The PDK used here is IHP SG13G2 with a modified .lib file: the timing, capacitance and power values were changed, while the .lef, .gds and wire RC files are unchanged. All results below are for the modified .lib, and differ from what the original PDK gives.

`src/rtl/vga_timing_gen.sv`:
```
// Parametrised VGA raster timing generator with an internal pixel-rate divider.
// Counters and every decoded output are registered on the same edge, so sync, blank and coordinates never skew.
module vga_timing_gen #(
   parameter int   H_ACTIVE = 640,
   parameter int   H_FP     = 16,
   parameter int   H_SYNC   = 96,
   parameter int   H_BP     = 48,
   parameter int   V_ACTIVE = 480,
   parameter int   V_FP     = 10,
   parameter int   V_SYNC   = 2,
   parameter int   V_BP     = 33,
   parameter logic HS_POL   = 1'b0,
   parameter logic VS_POL   = 1'b0,
   parameter int   CLK_DIV  = 2,
   parameter int   CNT_W    = 10
) (
   input  logic             clk,
   input  logic             clear,
   input  logic             en,
   output logic             pix_stb,
   output logic             hsync,
   output logic             vsync,
   output logic             bright,
   output logic [CNT_W-1:0] hcount,
   output logic [CNT_W-1:0] vcount,
   output logic [CNT_W-1:0] xpos,
   output logic [CNT_W-1:0] ypos,
   output logic             line_start,
   output logic             frame_start
);

   localparam int H_TOTAL = H_SYNC + H_BP + H_ACTIVE + H_FP;
   localparam int V_TOTAL = V_SYNC + V_BP + V_ACTIVE + V_FP;
   localparam int HA0     = H_SYNC + H_BP;
   localparam int VA0     = V_SYNC + V_BP;
   localparam int DIV_W   = (CLK_DIV > 1) ? $clog2(CLK_DIV) : 1;

   localparam logic [DIV_W-1:0] DIV_LAST = DIV_W'(CLK_DIV - 1);
   localparam logic [CNT_W-1:0] H_LAST   = CNT_W'(H_TOTAL - 1);
   localparam logic [CNT_W-1:0] V_LAST   = CNT_W'(V_TOTAL - 1);
   localparam logic [CNT_W-1:0] HA0_C    = CNT_W'(HA0);
   localparam logic [CNT_W-1:0] VA0_C    = CNT_W'(VA0);
   // Region bounds are one bit wider so an active area ending exactly at 2**CNT_W still compares correctly.
   localparam logic [CNT_W:0]   H_SYNC_W = (CNT_W+1)'(H_SYNC);
   localparam logic [CNT_W:0]   V_SYNC_W = (CNT_W+1)'(V_SYNC);
   localparam logic [CNT_W:0]   HA0_W    = (CNT_W+1)'(HA0);
   localparam logic [CNT_W:0]   HA1_W    = (CNT_W+1)'(HA0 + H_ACTIVE);
   localparam logic [CNT_W:0]   VA0_W    = (CNT_W+1)'(VA0);
   localparam logic [CNT_W:0]   VA1_W    = (CNT_W+1)'(VA0 + V_ACTIVE);

   if ((2**CNT_W) < H_TOTAL || (2**CNT_W) < V_TOTAL || CLK_DIV < 1) begin : g_bad_cfg
      $error("vga_timing_gen: CNT_W too small for the raster or CLK_DIV < 1");
   end

   logic [DIV_W-1:0] r_div;
   logic             r_pix_stb;
   logic [CNT_W-1:0] r_hcount;
   logic [CNT_W-1:0] r_vcount;
   logic [CNT_W-1:0] r_xpos;
   logic [CNT_W-1:0] r_ypos;
   logic             r_hsync;
   logic             r_vsync;
   logic             r_bright;
   logic             r_line;
   logic             r_frame;

   logic             w_adv;
   logic             w_h_wrap;
   logic             w_v_wrap;
   logic [DIV_W-1:0] w_div_nx;
   logic [CNT_W-1:0] w_hcount_nx;
   logic [CNT_W-1:0] w_vcount_nx;
   logic             w_h_act;
   logic             w_v_act;

   // Next divider/counter values and the decode of the position about to be presented.
   always_comb begin
      w_adv       = r_pix_stb & en;
      w_h_wrap    = (r_hcount == H_LAST);
      w_v_wrap    = (r_vcount == V_LAST);
      w_div_nx    = (r_div == DIV_LAST) ? DIV_W'(0) : r_div + DIV_W'(1);
      w_hcount_nx = r_hcount;
      w_vcount_nx = r_vcount;
      if (w_adv) begin
         if (w_h_wrap) begin
            w_hcount_nx = CNT_W'(0);
            w_vcount_nx = w_v_wrap ? CNT_W'(0) : r_vcount + CNT_W'(1);
         end else begin
            w_hcount_nx = r_hcount + CNT_W'(1);
         end
      end else begin
         w_hcount_nx = r_hcount;
      end
      w_h_act = ({1'b0, w_hcount_nx} >= HA0_W) && ({1'b0, w_hcount_nx} < HA1_W);
      w_v_act = ({1'b0, w_vcount_nx} >= VA0_W) && ({1'b0, w_vcount_nx} < VA1_W);
   end

   // State and output registers; a low en holds everything except the single-cycle pulses.
   always_ff @(posedge clk or negedge clear) begin
      if (!clear) begin
         r_div     <= DIV_W'(0);
         r_pix_stb <= 1'b0;
         r_hcount  <= CNT_W'(0);
         r_vcount  <= CNT_W'(0);
         r_xpos    <= CNT_W'(0);
         r_ypos    <= CNT_W'(0);
         r_hsync   <= HS_POL;
         r_vsync   <= VS_POL;
         r_bright  <= 1'b0;
         r_line    <= 1'b0;
         r_frame   <= 1'b0;
      end else if (en) begin
         r_div     <= w_div_nx;
         r_pix_stb <= (w_div_nx == DIV_LAST);
         r_hcount  <= w_hcount_nx;
         r_vcount  <= w_vcount_nx;
         r_hsync   <= ({1'b0, w_hcount_nx} < H_SYNC_W) ? HS_POL : ~HS_POL;
         r_vsync   <= ({1'b0, w_vcount_nx} < V_SYNC_W) ? VS_POL : ~VS_POL;
         r_bright  <= w_h_act & w_v_act;
         r_xpos    <= (w_h_act & w_v_act) ? (w_hcount_nx - HA0_C) : CNT_W'(0);
         r_ypos    <= (w_h_act & w_v_act) ? (w_vcount_nx - VA0_C) : CNT_W'(0);
         r_line    <= w_adv & w_h_wrap;
         r_frame   <= w_adv & w_h_wrap & w_v_wrap;
      end else begin
         r_line    <= 1'b0;
         r_frame   <= 1'b0;
      end
   end

   // The divider phase is held while disabled, so gating the strobes by en resumes without a lost pixel.
   assign pix_stb     = r_pix_stb & en;
   assign line_start  = r_line & en;
   assign frame_start = r_frame & en;
   assign hsync       = r_hsync;
   assign vsync       = r_vsync;
   assign bright      = r_bright;
   assign hcount      = r_hcount;
   assign vcount      = r_vcount;
   assign xpos        = r_xpos;
   assign ypos        = r_ypos;

endmodule

```
`config.mk`:
```
export PLATFORM = ihp-sg13g2
export DESIGN_NAME = vga_timing_gen
export DESIGN_NICKNAME = d
export VERILOG_FILES = /design/src/rtl/vga_timing_gen.sv
export SDC_FILE = /design/constraint.sdc
export NUM_CORES = 1
export LEC_CHECK = 0
export BUFFER_PORTS_ARGS = -buffer_cell sg13g2_buf_2
export CORE_MARGIN = 22
export CORE_UTILIZATION = 28
export DETAILED_ROUTE_END_ITERATION = 7
export GPL_TIMING_DRIVEN = 1
export LIB_FILES = /design/modified/sg13g2_stdcell_typ_1p20V_25C.lib
export RECOVER_POWER = 100
export SKIP_CTS_REPAIR_TIMING = 1
export SLEW_MARGIN = 5
export SYNTH_ARGS = -nofsm -noshare
export SYNTH_HDL_FRONTEND = slang
export SYNTH_SLANG_ARGS = --single-unit
export TNS_END_PERCENT = 10
```
`constraint.sdc`:
```
create_clock -name clk -period 4.05 [get_ports clk]
set_clock_uncertainty 0.05 [all_clocks]
set_input_delay 0.81 -clock clk [delete_from_list [all_inputs] [get_ports clk]]
set_output_delay 0.81 -clock clk [all_outputs]
set_load 0.05 [all_outputs]
```
`ihp-sg13g2_excerpts/config.mk`:
```
# From ihp-sg13g2/config.mk (excerpt)
# The design's config.mk overrides what is set with ?=.
export DONT_USE_CELLS += \
sg13g2_lgcp_1 \
sg13g2_sighold \
sg13g2_slgcp_1 \
sg13g2_dfrbp_2
export MIN_ROUTING_LAYER    ?= Metal2
export MAX_ROUTING_LAYER    ?= Metal5
```
`ihp-sg13g2_excerpts/tech.lef`:
```
# From ihp-sg13g2/lef/sg13g2_tech.lef (excerpt)
LAYER Metal2
  TYPE ROUTING ;
  DIRECTION VERTICAL ;
  PITCH 0.48 ;
  WIDTH 0.20 ;
END Metal2
LAYER Metal3
  TYPE ROUTING ;
  DIRECTION HORIZONTAL ;
  PITCH 0.42 ;
  WIDTH 0.20 ;
END Metal3
LAYER Metal4
  TYPE ROUTING ;
  DIRECTION VERTICAL ;
  PITCH 0.48 ;
  WIDTH 0.20 ;
END Metal4
LAYER Metal5
  TYPE ROUTING ;
  DIRECTION HORIZONTAL ;
  PITCH 0.42 ;
  WIDTH 0.20 ;
END Metal5
# From ihp-sg13g2/lef/sg13g2_stdcell.lef (excerpt)
SITE CoreSite
  CLASS CORE ;
  SIZE 0.48 BY 3.78 ;
END CoreSite
```
`ihp-sg13g2_excerpts/setRC.tcl`:
```
# From ihp-sg13g2/setRC.tcl (excerpt)
# Resistance in kohm and capacitance in pF, per um of wire. Final timing uses extracted values instead.
set_layer_rc -layer Metal2 -resistance 2.53519E-03 -capacitance 1.69121E-04
set_layer_rc -layer Metal3 -resistance 1.54329E-03 -capacitance 1.82832E-04
set_layer_rc -layer Metal4 -resistance 6.31424E-04 -capacitance 1.66454E-04
set_layer_rc -layer Metal5 -resistance 6.84051E-04 -capacitance 8.57431E-05
set_wire_rc -signal -resistance 2.07259E-03 -capacitance 1.73072E-04
set_wire_rc -clock -resistance 2.48603E-03 -capacitance 1.44812E-04
```
`ihp-sg13g2_excerpts/modified/cells.lib`:
```
/* Modified .lib (not the original IHP SG13G2 values) */
/* Excerpt of the modified library that the flow read. Cells: for some kinds of gate, the type with
   the most instances after synthesis of the first run. Some cells of the worst setup path after
   synthesis of the first run are included. Some of that path's arcs have their delay table, with
   only the index points near the path's slews and loads. The other tables are samples, cut to their
   first index points. Other cells, attributes and tables are omitted. */
/* /design/modified/sg13g2_stdcell_typ_1p20V_25C.lib (modified) */
library (sg13g2_stdcell_typ_1p20V_25C) {
  delay_model : table_lookup;
  capacitive_load_unit (1,pf);
  leakage_power_unit : "1pW";
  time_unit : "1ns";
  voltage_unit : "1V";
  nom_voltage : 1.2;
  power_lut_template (POWER_7x7ds1) {
    variable_1 : input_transition_time;
    variable_2 : total_output_net_capacitance;
  }
  lu_table_template (TIMING_DELAY_7x7ds1) {
    variable_1 : input_net_transition;
    variable_2 : total_output_net_capacitance;
  }
  power_lut_template (passive_POWER_7x1ds1) {
    variable_1 : input_transition_time;
  }
  cell (sg13g2_a21oi_1) {
    area : 9.072;
    cell_leakage_power : 64.1071;
    pin (Y) {
      direction : "output";
      function : "!((A1*A2)+B1)";
      max_capacitance : 0.3;
      timing () {
        related_pin : "A1";
        timing_sense : negative_unate;
        timing_type : combinational;
        cell_fall (TIMING_DELAY_7x7ds1) {
          index_1 ("0.0186, 0.0966, 0.174");
          index_2 ("0.001, 0.0234");
          values ( \
            "0.0537026, 0.182617", \
            "0.0933403, 0.23975", \
            "0.118138, 0.290001" \
          );
        }
      }
    }
    pin (A1) {
      direction : "input";
      capacitance : 0.00286322;
      rise_capacitance : 0.00283662;
      fall_capacitance : 0.00288982;
    }
    pin (A2) {
      direction : "input";
      capacitance : 0.00289702;
      rise_capacitance : 0.00294103;
      fall_capacitance : 0.002853;
    }
    pin (B1) {
      direction : "input";
      capacitance : 0.00273438;
      rise_capacitance : 0.00280136;
      fall_capacitance : 0.0026674;
    }
  }
  cell (sg13g2_and2_1) {
    area : 9.072;
    cell_leakage_power : 85.3182;
    pin (X) {
      direction : "output";
      function : "(A*B)";
      max_capacitance : 0.3;
      timing () {
        related_pin : "A";
        timing_sense : positive_unate;
        timing_type : combinational;
        cell_rise (TIMING_DELAY_7x7ds1) {
          index_1 ("0.0186, 0.0966");
          index_2 ("0.001, 0.0234");
          values ( \
            "0.102098, 0.208026", \
            "0.15167, 0.259097" \
          );
        }
      }
    }
    pin (A) {
      direction : "input";
      capacitance : 0.00239001;
      rise_capacitance : 0.00239171;
      fall_capacitance : 0.0023883;
    }
    pin (B) {
      direction : "input";
      capacitance : 0.00238395;
      rise_capacitance : 0.00243413;
      fall_capacitance : 0.00233378;
    }
  }
  cell (sg13g2_buf_1) {
    area : 7.2576;
    cell_leakage_power : 104.801;
    pin (X) {
      direction : "output";
      function : "A";
      max_capacitance : 0.3;
    }
    pin (A) {
      direction : "input";
      capacitance : 0.00185598;
      rise_capacitance : 0.00188004;
      fall_capacitance : 0.00183192;
    }
  }
  cell (sg13g2_buf_4) {
    area : 14.5152;
    pin (X) {
      direction : "output";
      function : "A";
      max_capacitance : 1.2;
      timing () {
        related_pin : "A";
        timing_sense : positive_unate;
        timing_type : combinational;
        cell_fall (TIMING_DELAY_7x7ds1) {
          index_1 ("0.0186, 0.0966, 0.174");
          index_2 ("0.001, 0.0936, 0.156");
          values ( \
            "0.098038, 0.198834, 0.254433", \
            "0.156757, 0.259136, 0.314981", \
            "0.195504, 0.301159, 0.356954" \
          );
        }
      }
    }
    pin (A) {
      direction : "input";
      capacitance : 0.00303576;
      rise_capacitance : 0.00316454;
      fall_capacitance : 0.00290699;
    }
  }
  cell (sg13g2_dfrbpq_1) {
    area : 48.9888;
    cell_leakage_power : 413.518;
    pin (Q) {
      direction : "output";
      function : "IQ";
      max_capacitance : 0.3;
      timing () {
        related_pin : "CLK";
        timing_sense : non_unate;
        timing_type : rising_edge;
        cell_rise (TIMING_DELAY_7x7ds1) {
          index_1 ("0.0186, 0.0966, 0.174");
          index_2 ("0.001, 0.0234, 0.039");
          values ( \
            "0.151623, 0.214909, 0.256926", \
            "0.188067, 0.251911, 0.29404", \
            "0.212965, 0.276693, 0.318811" \
          );
        }
      }
    }
    pin (CLK) {
      direction : "input";
      capacitance : 0.00224344;
      rise_capacitance : 0.00240517;
      fall_capacitance : 0.00205475;
      internal_power () {
        rise_power (passive_POWER_7x1ds1) {
          index_1 ("0.0186, 0.0966");
          values ( \
            "0.0110468, 0.0106605" \
          );
        }
      }
    }
    pin (D) {
      direction : "input";
      capacitance : 0.00114989;
      rise_capacitance : 0.00114172;
      fall_capacitance : 0.00115807;
    }
    pin (RESET_B) {
      direction : "input";
      capacitance : 0.00412019;
      rise_capacitance : 0.00412824;
      fall_capacitance : 0.00411349;
    }
    ff (IQ,IQN) {
      clear : "RESET_B'";
      clocked_on : "CLK";
      next_state : "D";
    }
  }
  cell (sg13g2_inv_1) {
    area : 5.4432;
    cell_leakage_power : 37.1719;
    pin (Y) {
      direction : "output";
      function : "!(A)";
      max_capacitance : 0.3;
      timing () {
        related_pin : "A";
        timing_sense : negative_unate;
        timing_type : combinational;
        cell_rise (TIMING_DELAY_7x7ds1) {
          index_1 ("0.0186, 0.0966");
          index_2 ("0.001, 0.0234, 0.039");
          values ( \
            "0.0205647, 0.0848969, 0.128137", \
            "0.0398334, 0.127379, 0.172342" \
          );
        }
      }
    }
    pin (A) {
      direction : "input";
      capacitance : 0.00252336;
      rise_capacitance : 0.0025689;
      fall_capacitance : 0.00247782;
    }
  }
  cell (sg13g2_mux2_1) {
    area : 18.144;
    cell_leakage_power : 133.023;
    pin (X) {
      direction : "output";
      function : "(!S*A0)+(S*A1)";
      max_capacitance : 0.3;
      timing () {
        related_pin : "A0";
        timing_sense : positive_unate;
        timing_type : combinational;
        cell_rise (TIMING_DELAY_7x7ds1) {
          index_1 ("0.0186, 0.0966, 0.174");
          index_2 ("0.001, 0.0234, 0.039");
          values ( \
            "0.0738744, 0.139909, 0.181417", \
            "0.107082, 0.173428, 0.215026", \
            "0.12968, 0.196861, 0.238592" \
          );
        }
      }
    }
    pin (A0) {
      direction : "input";
      capacitance : 0.00205761;
      rise_capacitance : 0.00208903;
      fall_capacitance : 0.00202618;
    }
    pin (A1) {
      direction : "input";
      capacitance : 0.00213461;
      rise_capacitance : 0.00216591;
      fall_capacitance : 0.00210332;
    }
    pin (S) {
      direction : "input";
      capacitance : 0.00373723;
      rise_capacitance : 0.00377148;
      fall_capacitance : 0.00370298;
    }
  }
  cell (sg13g2_nand2_1) {
    area : 7.2576;
    cell_leakage_power : 73.121;
    pin (Y) {
      direction : "output";
      function : "!(A*B)";
      max_capacitance : 0.3;
      internal_power () {
        related_pin : "B";
        rise_power (POWER_7x7ds1) {
          index_1 ("0.0186, 0.0966");
          index_2 ("0.001, 0.0234");
          values ( \
            "0.00314577, 0.0033837", \
            "0.00289975, 0.00316417" \
          );
        }
      }
    }
    pin (A) {
      direction : "input";
      capacitance : 0.00222217;
      rise_capacitance : 0.00225428;
      fall_capacitance : 0.00219005;
    }
    pin (B) {
      direction : "input";
      capacitance : 0.00229315;
      rise_capacitance : 0.00238394;
      fall_capacitance : 0.00220235;
    }
  }
  cell (sg13g2_nand4_1) {
    area : 10.8864;
    pin (Y) {
      direction : "output";
      function : "!(A*B*C*D)";
      max_capacitance : 0.3;
      timing () {
        related_pin : "B";
        timing_sense : negative_unate;
        timing_type : combinational;
        cell_fall (TIMING_DELAY_7x7ds1) {
          index_1 ("0.0186, 0.0966");
          index_2 ("0.001, 0.0234");
          values ( \
            "0.103274, 0.361337", \
            "0.140802, 0.407776" \
          );
        }
      }
    }
    pin (A) {
      direction : "input";
      capacitance : 0.00221069;
      rise_capacitance : 0.0022349;
      fall_capacitance : 0.00218648;
    }
    pin (B) {
      direction : "input";
      capacitance : 0.00231796;
      rise_capacitance : 0.00239237;
      fall_capacitance : 0.00224354;
    }
    pin (C) {
      direction : "input";
      capacitance : 0.00233238;
      rise_capacitance : 0.00241658;
      fall_capacitance : 0.00224818;
    }
    pin (D) {
      direction : "input";
      capacitance : 0.00230949;
      rise_capacitance : 0.00240338;
      fall_capacitance : 0.00221561;
    }
  }
  cell (sg13g2_nor2_1) {
    area : 7.2576;
    cell_leakage_power : 46.4372;
    pin (Y) {
      direction : "output";
      function : "!(A+B)";
      max_capacitance : 0.3;
      timing () {
        related_pin : "A";
        timing_sense : negative_unate;
        timing_type : combinational;
        cell_rise (TIMING_DELAY_7x7ds1) {
          index_1 ("0.0186, 0.0966, 0.174");
          index_2 ("0.001, 0.0234");
          values ( \
            "0.0545323, 0.224792", \
            "0.0852938, 0.265252", \
            "0.102008, 0.300555" \
          );
        }
      }
    }
    pin (A) {
      direction : "input";
      capacitance : 0.00240214;
      rise_capacitance : 0.00237962;
      fall_capacitance : 0.00242465;
    }
    pin (B) {
      direction : "input";
      capacitance : 0.00230606;
      rise_capacitance : 0.00236429;
      fall_capacitance : 0.00224782;
    }
  }
  cell (sg13g2_o21ai_1) {
    area : 9.072;
    cell_leakage_power : 78.5168;
    pin (Y) {
      direction : "output";
      function : "!((A1+A2)*B1)";
      max_capacitance : 0.3;
      timing () {
        related_pin : "A1";
        timing_sense : negative_unate;
        timing_type : combinational;
        cell_fall (TIMING_DELAY_7x7ds1) {
          index_1 ("0.0186, 0.0966, 0.174");
          index_2 ("0.001, 0.0234, 0.039");
          values ( \
            "0.0732215, 0.223387, 0.325632", \
            "0.115675, 0.278957, 0.381941", \
            "0.14202, 0.325951, 0.433004" \
          );
        }
      }
      internal_power () {
        related_pin : "B1";
        rise_power (POWER_7x7ds1) {
          index_1 ("0.0186, 0.0966, 0.174");
          index_2 ("0.001, 0.0234, 0.039");
          values ( \
            "0.00205411, 0.00267701, 0.00266777", \
            "0.00186809, 0.00239073, 0.002438", \
            "0.00204793, 0.00221528, 0.00238067" \
          );
        }
      }
    }
    pin (A1) {
      direction : "input";
      capacitance : 0.00316926;
      rise_capacitance : 0.00325633;
      fall_capacitance : 0.00308218;
    }
    pin (A2) {
      direction : "input";
      capacitance : 0.00314016;
      rise_capacitance : 0.00331589;
      fall_capacitance : 0.00296444;
    }
    pin (B1) {
      direction : "input";
      capacitance : 0.00301705;
      rise_capacitance : 0.00310164;
      fall_capacitance : 0.00293246;
    }
  }
  cell (sg13g2_or2_1) {
    area : 9.072;
    cell_leakage_power : 83.8734;
    pin (X) {
      direction : "output";
      function : "(A+B)";
      max_capacitance : 0.3;
      timing () {
        related_pin : "A";
        timing_sense : positive_unate;
        timing_type : combinational;
        cell_fall (TIMING_DELAY_7x7ds1) {
          index_1 ("0.174, 0.3294, 0.6408");
          index_2 ("0.001, 0.0234");
          values ( \
            "0.178244, 0.262185", \
            "0.215419, 0.303631", \
            "0.266634, 0.363761" \
          );
        }
      }
    }
    pin (A) {
      direction : "input";
      capacitance : 0.0017775;
      rise_capacitance : 0.0017707;
      fall_capacitance : 0.0017843;
    }
    pin (B) {
      direction : "input";
      capacitance : 0.00165393;
      rise_capacitance : 0.00169125;
      fall_capacitance : 0.00161659;
    }
  }
  cell (sg13g2_tielo) {
    area : 7.2576;
    cell_leakage_power : 43.9645;
    pin (L_LO) {
      direction : "output";
      function : "0";
    }
  }
  cell (sg13g2_xnor2_1) {
    area : 14.5152;
    cell_leakage_power : 196.715;
    pin (Y) {
      direction : "output";
      function : "!(A^B)";
      max_capacitance : 0.3;
      timing () {
        related_pin : "A";
        timing_sense : non_unate;
        timing_type : combinational;
        cell_rise (TIMING_DELAY_7x7ds1) {
          index_1 ("0.0186, 0.0966");
          index_2 ("0.001, 0.0234, 0.039");
          values ( \
            "0.0489565, 0.167773, 0.248712", \
            "0.073744, 0.196725, 0.277991" \
          );
        }
      }
    }
    pin (A) {
      direction : "input";
      capacitance : 0.00416012;
      rise_capacitance : 0.00418469;
      fall_capacitance : 0.00413556;
    }
    pin (B) {
      direction : "input";
      capacitance : 0.00376535;
      rise_capacitance : 0.00378111;
      fall_capacitance : 0.00374959;
    }
  }
}
```
Results with the modified .lib:
**After elaboration in Yosys (flattened, before gate mapping)**

Cells that the tools add are included.

- Register bits after elaboration: 46
- Input port bits: 3
- Output and inout port bits: 46
- Logic and storage cells: 43

- Add/subtract/negate cells: 5
- Order comparisons: 6
- Equal/unequal tests: 2
- Muxes and demuxes: 12
- Bitwise operators: 6
- Reductions and logical operators: 2

Operators with widths:

| cell | count |
|---|---|
| 10-bit 2-to-1 mux | 7 |
| 10-bit by 1-bit adder with 10-bit output, second input constant | 2 |
| 10-bit equality test, second input constant | 2 |
| 10-bit < comparator, second input constant | 2 |
| 10-bit by 6-bit greater-or-equal comparator with 1-bit output, second input constant | 1 |
| 10-bit by 8-bit greater-or-equal comparator with 1-bit output, second input constant | 1 |
| 10-bit by 2-bit < comparator with 1-bit output, second input constant | 1 |
| 10-bit by 7-bit < comparator with 1-bit output, second input constant | 1 |
| 10-bit by 6-bit subtractor with 10-bit output, second input constant | 1 |
| 10-bit by 8-bit subtractor with 10-bit output, second input constant | 1 |
| 1-bit bitwise AND | 6 |
| 1-bit 2-to-1 mux | 5 |
| 1-bit logical AND | 2 |
| 1-bit adder, second input constant | 1 |

**Longest topological paths before layout**

Gate-level depths: netlist of the first run.

- Depth in word-level cells: 8
- Depth in mapped cells: 12
- Depth with buffers taken out: 9

**Least setup slack after synthesis of the first run**

No wires, ideal clock.

- Kind: in2reg
- From: in en
- To: reg r_xpos[3] (netlist: xpos[3])
- Library setup time: 0.125 ns
- Arrival time: 2.840 ns
- Setup slack: 1.035 ns
- Stages: 11
- Buffers on the path: 3
- Cell sequence: buf_8 nand4_1 or2_1 buf_4 o21ai_1 a21oi_1 o21ai_1 o21ai_1 o21ai_1 buf_8 o21ai_1

- Longest elaborated chain between the ends: 6
- Elaborated cells between the ends (all ways): 12

RTL lines:

| element | line | RTL |
|---|---|---|
| start, declared | 19 | `input logic en,` |
| 1-bit bitwise AND | 78 | `w_adv = r_pix_stb & en;` |
| 10-bit 2-to-1 mux | 84 | `if (w_adv) begin` |
| 10-bit by 8-bit greater-or-equal comparator with 1-bit output, or another cell as far along | 94 | `w_h_act = ({1'b0, w_hcount_nx} >= HA0_W) && ({1'b0, w_hcount_nx} < HA1_W);` |
| 1-bit logical AND, on equally long branches | 94, 95 |  |
| 1-bit bitwise AND | 120 | `r_xpos <= (w_h_act & w_v_act) ? (w_hcount_nx - HA0_C) : CNT_W'(0);` |
| 10-bit 2-to-1 mux | 120 |  |
| end signal, assigned | 120 |  |
| end, declared | 59 | `logic [CNT_W-1:0] r_xpos;` |

Several ways; a longest one is shown, not always the timed one.
A chain may end at the register's enable or synchronous reset.

**Final worst setup path of the first run**

- From: in en
- To: reg r_ypos[8] (netlist: ypos[8])

- Longest elaborated chain between the ends: 6
- Elaborated cells between the ends (all ways): 12

RTL lines:

| element | line | RTL |
|---|---|---|
| 1-bit bitwise AND | 78 |  |
| 10-bit 2-to-1 mux | 84 |  |
| 10-bit by 8-bit greater-or-equal comparator with 1-bit output, or another cell as far along | 94 |  |
| 1-bit logical AND, on equally long branches | 94, 95 |  |
| 1-bit bitwise AND | 121 | `r_ypos <= (w_h_act & w_v_act) ? (w_vcount_nx - VA0_C) : CNT_W'(0);` |
| 10-bit 2-to-1 mux | 121 |  |
| end signal, assigned | 121 |  |
| end, declared | 60 | `logic [CNT_W-1:0] r_ypos;` |

Several ways; a longest one is shown, not always the timed one.

**Use of the excerpt's cells after synthesis of the first run**

Cells by type:

| library cell | count | area of all instances (µm²) |
|---|---|---|
| dfrbpq_1 | 45 | 2,204.5 |
| o21ai_1 | 33 | 299.4 |
| nand2_1 | 31 | 225.0 |
| inv_1 | 16 | 87.1 |
| xnor2_1 | 15 | 217.7 |
| nor2_1 | 13 | 94.3 |
| or2_1 | 9 | 81.6 |
| a21oi_1 | 8 | 72.6 |
| buf_1 | 7 | 50.8 |
| and2_1 | 6 | 54.4 |
| nand4_1 | 3 | 32.7 |
| mux2_1 | 2 | 36.3 |
| buf_4 | 1 | 14.5 |
| tielo | 1 | 7.3 |
| types not in the excerpt (14) | 58 | 722.0 |
| all cells | 248 | 4,200.2 |

**Slew, load and delay along the worst setup path after synthesis of the first run**

No wires, ideal clock.

- Kind: in2reg
- Arrival at the input port: 0.8100 ns

Arcs:

| library cell | arc | transitions | input slew (ns) | load capacitance (pF) | arc delay (ns) | output arrival (ns) |
|---|---|---|---|---|---|---|
| buf_8 | A->X | rise->rise | 0.0000 | 0.0254 | 0.0885 | 0.8985 |
| nand4_1 | B->Y | rise->fall | 0.0398 | 0.0109 | 0.2283 | 1.1268 |
| or2_1 | A->X | fall->fall | 0.2461 | 0.0029 | 0.2028 | 1.3296 |
| buf_4 | A->X | fall->fall | 0.0417 | 0.0175 | 0.1335 | 1.4631 |
| o21ai_1 | A1->Y | fall->rise | 0.0457 | 0.0052 | 0.1684 | 1.6315 |
| a21oi_1 | A1->Y | rise->fall | 0.1471 | 0.0079 | 0.1596 | 1.7911 |
| o21ai_1 | A1->Y | fall->rise | 0.1165 | 0.0105 | 0.2677 | 2.0588 |
| o21ai_1 | A2->Y | rise->fall | 0.2432 | 0.0030 | 0.1484 | 2.2073 |
| o21ai_1 | A2->Y | fall->rise | 0.0888 | 0.0143 | 0.2874 | 2.4947 |
| buf_8 | A->X | rise->rise | 0.2832 | 0.0326 | 0.2460 | 2.7407 |
| o21ai_1 | A1->Y | rise->fall | 0.0650 | 0.0012 | 0.0996 | 2.8402 |

- Arrival time: 2.8402 ns
- Data required time: 3.8748 ns
- Setup slack: 1.0345 ns

Results with the modified .lib:
==> flow_metrics.env, run 1 <==
export IMPL_finalSetupViolations=0
export IMPL_drt_metal2_wl_mm=4.07
export IMPL_synth_warnings=1
export IMPL_dpl_cell_area_um2=4580
export IMPL_cts_sinks=45
export IMPL_finalNetCount=313
export IMPL_crit_arrival_ns=3.70
export IMPL_setup_slack_ns=0.541
export IMPL_avgRoutedWirePerCell_um=26.4
export IMPL_irDropWorstVdd_mv=4.64
export IMPL_synth_cell_types=28
export IMPL_pre_cts_slack_ns=0.199
export IMPL_die_h_um=166
export IMPL_grt_max_degree=9
export IMPL_dieArea_um2=27700
export IMPL_clkTransAtPathRegs_ns=0.06
export IMPL_final_period_utilization_pct=86.6
export IMPL_p_leak_nw=491
export IMPL_firstDrtPassIters=4
export IMPL_rsz0062_at_grt="false"
export IMPL_die_x_um=166
export IMPL_cts_path_max_buffers=2
export IMPL_layout_common_cells="buf_1 (63), dfrbpq_1 (45), o21ai_1 (33), nand2_1 (31), inv_1 (19)"
export IMPL_worstPathMaxFanout=8
export IMPL_crit_path_max_incr_delay_ns=0.42
export IMPL_stdcell_area_um2=4640
export IMPL_status="finished, final reports clean"
export IMPL_slowest_stage="o21ai_1"
export IMPL_drc=0
export IMPL_clock_latency_ns=0.38
export IMPL_syn_area_per_cell_um2=16.9
export IMPL_synthCells=248
export IMPL_crit_chain="buf_1 -> nand4_1 -> or2_1 -> nor2_1 -> a221oi_1 -> o21ai_1 -> o21ai_1 -> o21ai_1 -> buf_1 -> o21ai_1"
export IMPL_synth_area_leaders="dfrbpq_1 (52%), o21ai_1 (7.1%), nand2_1 (5.4%)"
export IMPL_dr_wl_metal3_mm=3.96
export IMPL_grt_overflow=0
export IMPL_worstHoldStart="r_pix_stb"
export IMPL_antenna_cells=0
export IMPL_ant_nets=0
export IMPL_syn_to_final_growth_pct=10.5
export IMPL_place_port_buffers=47
export IMPL_hold_class="register to register"
export IMPL_rows=32
export IMPL_cts_root_buf="buf_4"
export IMPL_drive_above_1_share_pct=2.89
export IMPL_layout_commonest_cell="buf_1"
export IMPL_dp_hpwl_mm=6.62
export IMPL_power_mw=0.990
export IMPL_netlist_area_leader_share_pct=52.5
export IMPL_drv_slew=0
export IMPL_cts_tree="built"
export IMPL_grtUsageTotal_pct=4.07
export IMPL_nWellTaps=0
export IMPL_fin_util_pct=31.3
export IMPL_numCtsBuffers=9
export IMPL_drv_fanout=0
export IMPL_cap_violations=0
export IMPL_syn_nets=251
export IMPL_synth_largest_area_cell="dfrbpq_1"
export IMPL_gp_congestion=0.513
export IMPL_hold_ws_ns=0.244
export IMPL_core_area_um2=14800
export IMPL_power_density_nw_per_um2=213
export IMPL_crit_path_start="en"
export IMPL_fin_crit_ns=3.51
export IMPL_pin_count=49
export IMPL_rrSetupSlack_ns=0.83
export IMPL_start_util_pct=28.4
export IMPL_initialDrtViolationCount=61
export IMPL_cp_required_ns=4.24
export IMPL_viasPerCell=5.99
export IMPL_cp_endpoint="ypos[8]"
export IMPL_rr_endpoint="ypos[8]"
export IMPL_htreeDepth=3
export IMPL_stdcell_count=311
export IMPL_path_class="primary input to register"
export IMPL_end_kind="register"
export IMPL_cp_start_kind="primary input"
export IMPL_holdPathStages=1
export IMPL_max_freq_ghz=0.285
export IMPL_placed_cells=299
export IMPL_relSlewSlack_pct=83.1
export IMPL_cpMostUsedCell="o21ai_1"
export IMPL_r2r_start="hcount[0]"
export IMPL_synth_area_um2=4200
export IMPL_vias=1864
export IMPL_grt_pass1_wl_mm=12.6
export IMPL_ys_ff_latch=45
export IMPL_totalWireLength_mm=8.20
export IMPL_antenna_found_initial=0
export IMPL_tightest_slew_ns=0.423
export IMPL_rr_worst_depth=9
export IMPL_grt_pass1_vias=1901
export IMPL_fin_setup_tns_ns=0
export IMPL_wl_metal4_um=167
export IMPL_hold_viol=0
export IMPL_ys_seq_area_share_pct=52.5
routing by layer:
| layer | vias up | GRT usage [%] | share of wire (%) |
|---|---|---|---|
| Metal1 | 993 | - | - |
| Metal2 | 832 | 9.98 | 50 |
| Metal3 | 39 | 6.67 | 48 |
| Metal4 | 0 | 0 | 2.0 |
| Metal5 | - | 0 | 0 |
report_power, final:
group	switching [mW]	internal [mW]	total, mW
Combinational	0.104	0.0541	0.158
Clock	0.0854	0.0900	0.176
Sequential	0.0227	0.634	0.656
critical path, delay by kind of cell:
kind	cells	cell delay (ns)
buffers and inverters	2	0.48
AO/OA/AOI/OAI	5	1.46
AND/OR/NAND/NOR	3	0.95
cell usage after synthesis:
master / n
dfrbpq_1: 45
o21ai_1: 33
nand2_1: 31
inv_1: 16
xnor2_1: 15
nor2_1: 13
xor2_1: 10
or2_1: 9
a21oi_1: 8
buf_1: 7
nor3_1: 7
and2_1: 6
nand2b_1: 6
nand3_1: 6
and4_1: 5
nor4_1: 5
a22oi_1: 4
buf_8: 4
nand3b_1: 4
nand4_1: 3
and3_1: 2
mux2_1: 2
or3_1: 2
a21o_1: 1
a221oi_1: 1
buf_4: 1
nor2_2: 1
tielo: 1
logic make-up (layout without fill, tap and decap cells):
family,Yosys count,in the layout,synth area share [%]
xor+xnor,25,25,8.64
mux,2,2,0.864
flops,45,45,52.5
compound gates,47,47,10.5
simple gates,100,100,21.4
other cells,1,1,0.173
buf+inv,28,91,5.87
cell type report:
| type | instances | area (µm²) |
|---|---|---|
| inverter | 16 | 87.1 |
| timing repair buffer | 63 | 457 |
| sequential | 45 | 2200 |
| fill | 1023 | 10200 |
| tie | 1 | 7.26 |
| clock inverter | 3 | 16.3 |
| clock buffer | 9 | 131 |
| multi-input combinational | 174 | 1740 |
registers in the layout, summed over array words and instances (netlist names):
register and count:
xpos 10, r_frame 1, r_line 1, hcount 10
hsync 1, vcount 10, vsync 1, r_pix_stb 1
ypos 9, bright 1
worst min-delay path by stage:
stage	slack [ns]	to
after CTS	0.25	r_pix_stb
after detailed placement	0.22	r_pix_stb
final	0.24	r_pix_stb
after floorplan	0.20	r_pix_stb
after global routing	0.26	r_pix_stb
after global placement	0.22	r_pix_stb
No activity file was read; power rests on OpenSTA's default activity.
==> run 2: changes to the inputs <==
Settings changed: CORE_MARGIN 22 to not set.
Clock period 4.05 ns to 3.8 ns, I/O delays scaled along.
Results with the modified .lib:
==> flow_metrics.env, run 2 (same netlist as run 1, synthesis figures left out) <==
export IMPL_nWellTaps=0
export IMPL_hold_viol=0
export IMPL_slowest_stage="nor2_1"
export IMPL_p_leak_nw=488
export IMPL_gp_congestion=0.473
export IMPL_core_area_um2=14700
export IMPL_rr_endpoint="xpos[8]"
export IMPL_irDropWorstVdd_mv=3.42
export IMPL_viasPerCell=6.03
export IMPL_layout_common_cells="buf_1 (65), dfrbpq_1 (45), o21ai_1 (33), nand2_1 (31), inv_1 (19)"
export IMPL_r2r_start="hcount[0]"
export IMPL_cap_violations=0
export IMPL_power_density_nw_per_um2=228
export IMPL_cp_required_ns=3.98
export IMPL_avgRoutedWirePerCell_um=26.5
export IMPL_dieArea_um2=24800
export IMPL_crit_arrival_ns=3.53
export IMPL_htreeDepth=3
export IMPL_rr_worst_depth=9
export IMPL_cpMostUsedCell="o21ai_1"
export IMPL_dr_wl_metal3_mm=3.91
export IMPL_p_sw_share_pct=21.7
export IMPL_crit_path_max_incr_delay_ns=0.44
export IMPL_pin_count=49
export IMPL_start_util_pct=28.5
export IMPL_layout_commonest_cell="buf_1"
export IMPL_initialDrtViolationCount=107
export IMPL_cts_root_buf="buf_4"
export IMPL_status="finished, final reports clean"
export IMPL_grt_pass1_vias=1974
export IMPL_grt_overflow=0
export IMPL_vias=1886
export IMPL_drt_metal2_wl_mm=4.27
export IMPL_hold_end="r_pix_stb"
export IMPL_path_class="primary input to register"
export IMPL_antenna_cells=0
export IMPL_switching_power_mw=0.230
export IMPL_antenna_found_initial=0
export IMPL_grtUsageTotal_pct=4.73
export IMPL_die_x_um=157
export IMPL_cts_tree="built"
export IMPL_crit_family="compound AO/OA/AOI/OAI gates"
export IMPL_tightest_slew_ns=0.398
export IMPL_clock_latency_ns=0.38
export IMPL_fin_crit_ns=3.35
export IMPL_max_freq_ghz=0.298
export IMPL_holdPathStages=1
export IMPL_numCtsBuffers=9
export IMPL_drive_above_1_share_pct=2.88
export IMPL_rows=32
export IMPL_worstHoldStart="r_pix_stb"
export IMPL_drv_fanout=0
export IMPL_rsz0062_at_grt="false"
export IMPL_hold_class="register to register"
export IMPL_syn_to_final_growth_pct=10.8
export IMPL_end_kind="register"
export IMPL_internal_power_mw=0.829
export IMPL_crit_chain="buf_1 -> nand4_1 -> nor2_1 -> a21oi_1 -> a221oi_1 -> o21ai_1 -> o21ai_1 -> o21ai_1 -> buf_1 -> o21ai_1"
export IMPL_wl_metal4_um=117
export IMPL_stdcell_count=313
export IMPL_dp_hpwl_mm=6.63
export IMPL_cts_sinks=45
export IMPL_power_frac_seq_pct=66.2
export IMPL_place_port_buffers=47
export IMPL_drv_slew=0
export IMPL_worstPathMaxFanout=8
export IMPL_placed_cells=301
export IMPL_grt_pass1_wl_mm=12.9
export IMPL_fin_setup_tns_ns=0
export IMPL_drc=0
export IMPL_power_frac_clock_pct=17.8
export IMPL_finalNetCount=315
export IMPL_grt_max_degree=9
export IMPL_ant_nets=0
export IMPL_power_frac_comb_pct=16.0
export IMPL_critPathBufInv=2
export IMPL_final_period_utilization_pct=88.3
export IMPL_clkTransAtPathRegs_ns=0.07
export IMPL_cp_start_kind="primary input"
export IMPL_relSlewSlack_pct=84.1
export IMPL_finalSetupViolations=0
export IMPL_die_h_um=157
export IMPL_rrSetupSlack_ns=0.67
export IMPL_totalWireLength_mm=8.30
export IMPL_firstDrtPassIters=4
export IMPL_cts_path_max_buffers=2
## run 2: changes by cell type in the layout (fill, tap and decap cells not counted), sizes merged
| cell | before | now |
|---|---|---|
| buf | 72 | 74 |
## run 2: layer usage
| layer | up-vias | global-route usage (%) | part of all wire (%) |
|---|---|---|---|
| Metal1 | 997 | - | - |
| Metal3 | 38 | 7.76 | 47 |
| Metal5 | - | 0 | 0 |
| Metal2 | 851 | 11.6 | 51 |
| Metal4 | 0 | 0 | 1.4 |
## run 2: layout make-up
cell class                      count  area, µm²
Fill cell                        1012      10100
Sequential cell                    45       2200
Multi-Input combinational cell    174       1740
Timing Repair Buffer               65        472
Clock buffer                        9        131
Inverter                           16       87.1
Clock inverter                      3       16.3
Tie cell                            1       7.26
## run 2: metrics by stage
stage	hold slack [ns]	total power, mW	cell area [µm²]	utilization [%]	setup slack (ns)
after CTS	0.240	1.07	4740	32.2	0.499
after detailed placement	0.222	0.892	4600	31.2	0.0856
final	0.241	1.06	4660	31.6	0.446
after global routing	0.259	1.10	4660	31.6	0.0648
after floorplan	0.200	0.837	4200	-	0.835
after global placement	0.223	0.891	4600	31.2	0.231
## run 2: power groups by stage
| stage | logic [mW] | clock network, mW | registers (mW) |
|---|---|---|---|
| final | 0.170 | 0.189 | 0.701 |
| after global routing | 0.187 | 0.213 | 0.705 |
| after CTS | 0.180 | 0.193 | 0.700 |
| after detailed placement | 0.178 | 0 | 0.713 |
| after global placement | 0.178 | 0 | 0.713 |
| after floorplan | 0.0840 | 0 | 0.753 |
## run 2: worst max-delay path by stage
| stage | start | to | depth (start not counted) |
|---|---|---|---|
| finish | en | xpos[8] | 10 |
| CTS | en | xpos[5] | 10 |
| global placement | en | ypos[8] | 10 |
| global route | en | xpos[8] | 10 |
| floorplan | en | xpos[3] | 11 |
| detailed placement | en | xpos[8] | 10 |
## run 2: worst reg2reg max path, stage delays in order (launching register included)
cell,delay (ns)
dfrbpq_1,0.22
nand4_1,0.41
nor2_1,0.44
a21oi_1,0.28
a221oi_1,0.41
o21ai_1,0.23
o21ai_1,0.20
o21ai_1,0.23
buf_1,0.31
o21ai_1,0.22
